### src/rtl/banco_reg_pkg.sv
// Shared constants for the register bank: sequencer state encoding and the
// default word/address widths also used by the decoder and ALU.
package banco_reg_pkg;

  localparam logic [0:0] ST_IDLE  = 1'b0;
  localparam logic [0:0] ST_CLEAR = 1'b1;

  localparam int DEF_WIDTH  = 8;
  localparam int DEF_ADDR_W = 2;

endpackage

### src/rtl/banco_reg_clr_seq.sv
// Post-reset clear sequencer: walks every register address once, owning the
// bank's write port until the walk completes.
module banco_reg_clr_seq
  import banco_reg_pkg::*;
#(
  parameter int ADDR_W = DEF_ADDR_W
) (
  input  logic              clock,
  input  logic              reset,
  output logic              busy,
  output logic              clr_we,
  output logic [ADDR_W-1:0] clr_addr
);

  // DEPTH-1 is all ones because DEPTH is a power of two
  localparam logic [ADDR_W-1:0] LAST = '1;

  logic [0:0]        state;
  logic [ADDR_W-1:0] clr_ptr;

  always_ff @(posedge clock) begin
    if (reset) begin
      state   <= ST_CLEAR;
      clr_ptr <= '0;
    end else if (state == ST_CLEAR) begin
      if (clr_ptr == LAST) begin
        state <= ST_IDLE;
      end else begin
        clr_ptr <= clr_ptr + 1'b1;
      end
    end
  end

  assign busy     = (state == ST_CLEAR);
  assign clr_we   = busy;
  assign clr_addr = clr_ptr;

endmodule

### src/rtl/banco_reg_multi.sv
// Parametrised 2-read/1-write register bank with post-reset clear sequencer.
// Optional same-cycle write-to-read bypass: define BANCO_REG_BYPASS_EN.
module banco_reg_multi
  import banco_reg_pkg::*;
#(
  parameter int WIDTH   = DEF_WIDTH,
  parameter int ADDR_W  = DEF_ADDR_W,
  parameter int ZERO_R0 = 1
) (
  input  logic              clock,
  input  logic              reset,
  input  logic [ADDR_W-1:0] Read1,
  input  logic [ADDR_W-1:0] Read2,
  input  logic [ADDR_W-1:0] WriteReg,
  input  logic [WIDTH-1:0]  WriteData,
  input  logic              RegWrite,
  output logic [WIDTH-1:0]  Data1,
  output logic [WIDTH-1:0]  Data2,
  output logic              busy,
  output logic              wr_rej
);

  localparam int DEPTH = 2 ** ADDR_W;

  logic [WIDTH-1:0]  rf [DEPTH];
  logic              clr_we;
  logic [ADDR_W-1:0] clr_addr;
  logic              wr_drop_r0;
  logic              wr_acc;
  logic              byp1;
  logic              byp2;

  banco_reg_clr_seq #(.ADDR_W(ADDR_W)) u_clr_seq (
    .clock    (clock),
    .reset    (reset),
    .busy     (busy),
    .clr_we   (clr_we),
    .clr_addr (clr_addr)
  );

  // R0 writes vanish silently; they are not reported through wr_rej
  assign wr_drop_r0 = (ZERO_R0 != 0) && (WriteReg == '0);
  assign wr_acc     = RegWrite && !busy && !wr_drop_r0;

  always_ff @(posedge clock) begin
    if (clr_we) begin
      rf[clr_addr] <= '0;
    end else if (wr_acc && !reset) begin
      rf[WriteReg] <= WriteData;
    end
  end

  always_ff @(posedge clock) begin
    if (reset) begin
      wr_rej <= 1'b0;
    end else begin
      wr_rej <= RegWrite && busy;
    end
  end

`ifdef BANCO_REG_BYPASS_EN
  assign byp1 = wr_acc && (WriteReg == Read1);
  assign byp2 = wr_acc && (WriteReg == Read2);
`else
  assign byp1 = 1'b0;
  assign byp2 = 1'b0;
`endif

  function automatic logic [WIDTH-1:0] rd_port(
    input logic [ADDR_W-1:0] ra,
    input logic [WIDTH-1:0]  stored,
    input logic              blk,
    input logic              byp,
    input logic [WIDTH-1:0]  wd
  );
    if (blk || ((ZERO_R0 != 0) && (ra == '0))) begin
      return '0;
    end
    return byp ? wd : stored;
  endfunction

  assign Data1 = rd_port(Read1, rf[Read1], busy, byp1, WriteData);
  assign Data2 = rd_port(Read2, rf[Read2], busy, byp2, WriteData);

endmodule

### config.mk
export PLATFORM = ihp-sg13g2
export DESIGN_NAME = banco_reg_multi
export DESIGN_NICKNAME = d
export VERILOG_FILES = /design/src/rtl/banco_reg_pkg.sv /design/src/rtl/banco_reg_clr_seq.sv /design/src/rtl/banco_reg_multi.sv
export SDC_FILE = /design/constraint.sdc
export NUM_CORES = 1
export LEC_CHECK = 0
export BUFFER_PORTS_ARGS = -buffer_cell sg13g2_buf_4
export CAP_MARGIN = 20
export CORE_MARGIN = 22
export CORE_UTILIZATION = 51
export CTS_BUF_LIST = sg13g2_buf_4 sg13g2_buf_8 sg13g2_buf_16
export DETAILED_ROUTE_END_ITERATION = 10
export PLACE_DENSITY = 0.77
export RECOVER_POWER = 100
export SLEW_MARGIN = 20
export SYNTH_ARGS = -nofsm -noshare
export SYNTH_HDL_FRONTEND = slang
export SYNTH_SLANG_ARGS = --single-unit
### constraint.sdc
create_clock -name clock -period 1.5 [get_ports clock]
set_clock_uncertainty 0.15 [all_clocks]
set_input_delay 0.075 -clock clock [delete_from_list [all_inputs] [get_ports clock]]
set_output_delay 0.075 -clock clock [all_outputs]
set_load 0.01 [all_outputs]
==> results.cfg, run 1 <==
[floorplan]
initial_core_util_pct = 53.6
io_pins = 35
tap_cells = 0
die_h_um = 119
die_w_um = 119
core_mm2 = 0.00538
die_area_mm2 = 0.0142
floorplan.rows = 19

[routing]
metal3_length_um = 2600
viasPerCell = 5.75
drt_iter0_drc = 71
drt_wl_total_um = 5700
wire_per_inst_um = 25.7
drc_errors = 0
wl_metal4_um = 44
drt-metal2-wl_um = 3050
ant_nets = 0
first_pass_iters = 4
vias = 1276

[layout]
area_delta_synth_final_pct = 27.7
multi_input_area_mm2 = 0.00142
fill_cells = 247
final_common_cell = mux2_1
register_area_mm2 = 0.00137
layout-drive-gt1-share_pct = 12.2
diodes = 0
stdcell_area_mm2 = 0.00368
layout_common_cells = mux2_1, dfrbpq_1, tiehi, buf_4, dlygate4sd2_1
final_util_pct = 68.4
layout.nets = 241

[job]
maxCapViolCount = 0

[placement]
place_ws_ns = 0.130
dp_hpwl_um = 4490
place_congestion = 0.518
dpl-instance-area_mm2 = 0.00358
port_buffers = 34

[sta]
setup_ws_ns = 0.0615
finalCritPeriodShare_pct = 95.9
setup_viol = 0
slew_headroom_pct = 84.9
fmax_mhz = 695
fanout_violations = 0
tns_ns = 0
rsz0062_at_grt = no
min_period_ns = 1.44
worst_slew_pin_slew_ns = 0.380
hold_violations = 0
maxSlewViolCount = 0

[cts]
ctsLongestPathBuffers = 2
cts_setup_buffers = 0
cts_tree = done
h-tree-depth = 2
clock_sinks = 28
ctsResizeCount = 0
clockRootBuffer = buf_4
path_clk_slew_ns = 0.05
ctsHoldBuffers = 2
cts_buffers = 5
clock_latency_ns = 0.20

[worst_setup_path]
cp_max_fo = 8
startpoint_type = primary input
critPathBufInv = 2
crit_family = simple AND/OR/NAND/NOR gates
r2r-start = u_clr_seq.busy
arrival_ns = 1.37
crit_required_ns = 1.43
slowest_delay_ns = 0.35
critPathLaunch = RegWrite
critical_path_class = primary input to flop
endpoint_kind = flop
crit_chain = dlygate4sd3_1, buf_4, nor2b_2, a22oi_1, nor3_2, mux2_1
cp_slowest_cell = dlygate4sd3_1

[logic_synthesis]
yosysWarnings = 1
seq_area_frac_synth_pct = 47.6
netlist-cell-type-count = 22
syn_avg_cell_area_um2 = 19.0
syn_area_mm2 = 0.00288
synth_seq_cells = 28
synth-main-ff-cell = dfrbpq_1
syn_inst = 152

[power]
power_mw = 1.50
clkPwrFrac_pct = 18.3
leakagePower_nw = 130
pwr-share-seq_pct = 69.9
p_sw_share_pct = 16.4
netSwitchingPower_mw = 0.247
power.density_mw_per_mm2 = 408
p_comb_share_pct = 11.8
intPower_mw = 1.26
peakVddDrop_v = 0.00481

[global_route]
grt_overflow_total = 0
grt_pass1_wl_um = 9090
antenna_found_initial = 0
grt_usage_pct = 5.88
grt_pass1_vias = 1369
grt_max_degree = 9

[worst_hold_path]
holdCritStartpoint = WriteData[3]
hold_path.class = primary input to flop

[status]
status = complete, no violations
==> per-layer routing <==
| layer | up-vias | track usage, % | share of wire, % |
|---|---|---|---|
| Metal5 | - | 0 | 0 |
| Metal4 | 0 | 0 | 0.77 |
| Metal3 | 12 | 9.62 | 46 |
| Metal2 | 587 | 14.5 | 54 |
| Metal1 | 677 | - | - |
==> state kept, by name, indices dropped and copies added, names as in the netlist <==
signal,count
rf,24
u_clr_seq.busy,1
u_clr_seq.clr_addr,2
wr_rej,1
==> worst min-delay path: cells and delay by family <==
family | cells | cell delay [ns]
muxes | 1 | 0.11
and+or+nand+nor | 1 | 0.08
buffers and inverters | 1 | 0.06
==> cells by family (layout without fill, tap and decap cells) <==
family | after synthesis | after routing | synth area share (%)
AND/OR/NAND/NOR | 48 | 48 | 15.7
multiplexers | 40 | 40 | 25.2
flip-flops | 28 | 28 | 47.6
AO/OA/AOI/OAI | 24 | 24 | 8.49
buffers and inverters | 11 | 54 | 2.77
other | 1 | 28 | 0.252
==> worst paths after layout <==
check             end  slack (ns)  cells past startpoint
max          rf[1][6]        0.06                      6
min          rf[2][3]       0.008                      3
max reg2reg  rf[1][6]        0.14                      4
min reg2reg  rf[3][2]        0.19                      1
==> cell usage after synthesis (3+ instances only) <==
library cell  count  area (um2)
mux2_1           40         726
dfrbpq_1         28        1370
nor2_1           13        94.3
a21oi_1          11        99.8
a22oi_1          10         108
and2_1            8        72.6
nand2_1           8        58.1
nand3b_1          8         102
buf_1             5        36.3
buf_2             3        27.2
inv_1             3        16.3
==> area by class of cell <==
class                           instances  share of cell area, %
Sequential cell                        28                   37.3
Tie cell                               28                   5.52
Multi-Input combinational cell        112                   38.7
Inverter                                3                  0.444
Timing Repair Buffer                   46                   16.1
Clock buffer                            5                   1.97
==> power by group through the flow <==
stage               sequential, mW  combinational, mW  clock [mW]
finish                        1.05              0.178       0.275
global route                  1.05              0.193       0.308
CTS                           1.05              0.177       0.284
detailed placement            1.06              0.174           0
global placement              1.06              0.170           0
floorplan                     1.06              0.119           0
==> per-stage QoR <==
stage,hold WS (ns),instances
global placement,0.0755,215
global route,0.00245,222
finish,0.00806,222
detailed placement,0.0814,215
CTS,0.000143,222
floorplan,-0.0191,179
Power figures use the tool's default switching activity.
==> run 2: changes to the inputs <==
Settings changed: CORE_UTILIZATION 51 to 54, PLACE_DENSITY 0.77 to 0.81.
==> results.cfg, run 2 (synthesized netlist as in run 1, its figures left out) <==
[floorplan]
die_h_um = 117
core_mm2 = 0.00524
floorplan.rows = 19
tap_cells = 0
die_area_mm2 = 0.0137
die_w_um = 117
io_pins = 35
initial_core_util_pct = 55.0

[worst_setup_path]
slowest_delay_ns = 0.36
r2r-start = u_clr_seq.busy
endpoint_kind = flop
cp_max_fo = 8
crit_required_ns = 1.43
crit_chain = dlygate4sd3_1, buf_1, nor2b_2, a22oi_1, nor3_2, mux2_1
crit_family = buffers and inverters
reg2reg_setup_slack_ns = 0.15
cp_slowest_cell = dlygate4sd3_1
startpoint_type = primary input
critPathBufInv = 2
ff2ff_path_depth = 4
critical_path_class = primary input to flop
arrival_ns = 1.37
worstReg2RegEnd = rf[1][1]

[power]
clkPwrFrac_pct = 18.6
pwr-share-seq_pct = 69.5
p_comb_share_pct = 11.9
netSwitchingPower_mw = 0.253
power.density_mw_per_mm2 = 409
power_mw = 1.51
intPower_mw = 1.25
peakVddDrop_v = 0.00286
leakagePower_nw = 115
p_sw_share_pct = 16.8

[sta]
finalCritPeriodShare_pct = 95.7
maxSlewViolCount = 0
setup_viol = 0
hold_violations = 0
fanout_violations = 0
fmax_mhz = 696
fin_hold_ws_ns = 0.00493
rsz0062_at_grt = no
slew_headroom_pct = 84.6
min_period_ns = 1.44
worst_slew_pin_slew_ns = 0.385
tns_ns = 0

[worst_hold_path]
holdCritStartpoint = WriteData[4]
min_path_cells = 3
hold_path.class = primary input to flop
holdPathEnd = rf[3][4]

[routing]
wl_metal4_um = 61
drt-metal2-wl_um = 3310
drc_errors = 0
first_pass_iters = 4
vias = 1259
viasPerCell = 5.62
drt_iter0_drc = 67
drt_wl_total_um = 5680
metal3_length_um = 2310
maxUsedRoutingLayer = Metal4
ant_nets = 0
wire_per_inst_um = 25.4

[cts]
clockRootBuffer = buf_4
clock_latency_ns = 0.20
clock_sinks = 28
path_clk_slew_ns = 0.05
cts_buffers = 5
h-tree-depth = 2
ctsLongestPathBuffers = 2
cts_tree = done

[global_route]
grt_usage_pct = 5.90
grt_overflow_total = 0
grt_max_degree = 9
antenna_found_initial = 0
grt_pass1_wl_um = 8910
grt_pass1_vias = 1329

[placement]
dp_hpwl_um = 4440
port_buffers = 34
dpl-instance-area_mm2 = 0.00359
place_congestion = 0.522

[layout]
largest_register_ffs = 24
area_delta_synth_final_pct = 27.9
regMostFlops = rf
stdcell_area_mm2 = 0.00369
layout-drive-gt1-share_pct = 11.2
layout_common_cells = mux2_1, dfrbpq_1, tiehi, buf_4, dlygate4sd2_1
diodes = 0
layout.nets = 243
final_common_cell = mux2_1

[job]
maxCapViolCount = 0

[status]
status = complete, no violations
## run 2: routing by layer
layer	GRT usage (%)	up-vias
Metal1	-	684
Metal2	15.9	561
Metal3	8.69	14
Metal4	0	0
Metal5	0	-
## run 2: what timing repair did
action / CTS / global route
hold buffers: 2 / 0
gates resized for setup: 0 / 0
setup buffers: 0 / 0
setup endpoints to repair: 0 / 0
endpoints found under the hold margin: 4 / 0
## run 2: how the worst max path moves through the flow
stage | startpoint | to | slack, ns | cells after the start
floorplan | u_clr_seq.busy | rf[1][0] | 0.33 | 4
global placement | u_clr_seq.busy | rf[1][5] | 0.27 | 4
detailed placement | u_clr_seq.busy | rf[1][1] | 0.17 | 4
CTS | RegWrite | rf[1][1] | 0.08 | 6
global route | reset | rf[1][5] | 0.02 | 6
finish | reset | rf[1][1] | 0.06 | 6
## run 2: area by class of cell
cell class / instances / area [um2]
clock buffers: 5 / 72.6
tie cells: 28 / 203
multi-input cells: 112 / 1420
repair buffers: 48 / 599
flip-flops and latches: 28 / 1370
fillers: 260 / 1550
inverters: 3 / 16.3
## run 2: stage by stage
step	setup slack [ns]	utilization, %	cells
detailed placement	0.170	68.6	217
global placement	0.265	68.6	217
finish	0.0638	70.3	224
CTS	0.0805	70.6	224
global route	0.0182	70.3	224
floorplan	0.327	-	179
## run 2: power by group through the flow
stage	clock network (mW)	registers, mW	logic, mW
floorplan	0	1.06	0.119
global placement	0	1.06	0.171
detailed placement	0	1.06	0.176
CTS	0.285	1.05	0.180
global route	0.307	1.05	0.192
finish	0.280	1.05	0.179
## run 2: worst reg2reg max path, stage delays in order, from the launching register on
cell and delay [ns]:
dfrbpq_1 0.27, inv_1 0.13, and3_1 0.12, nor3_2 0.33
mux2_1 0.24
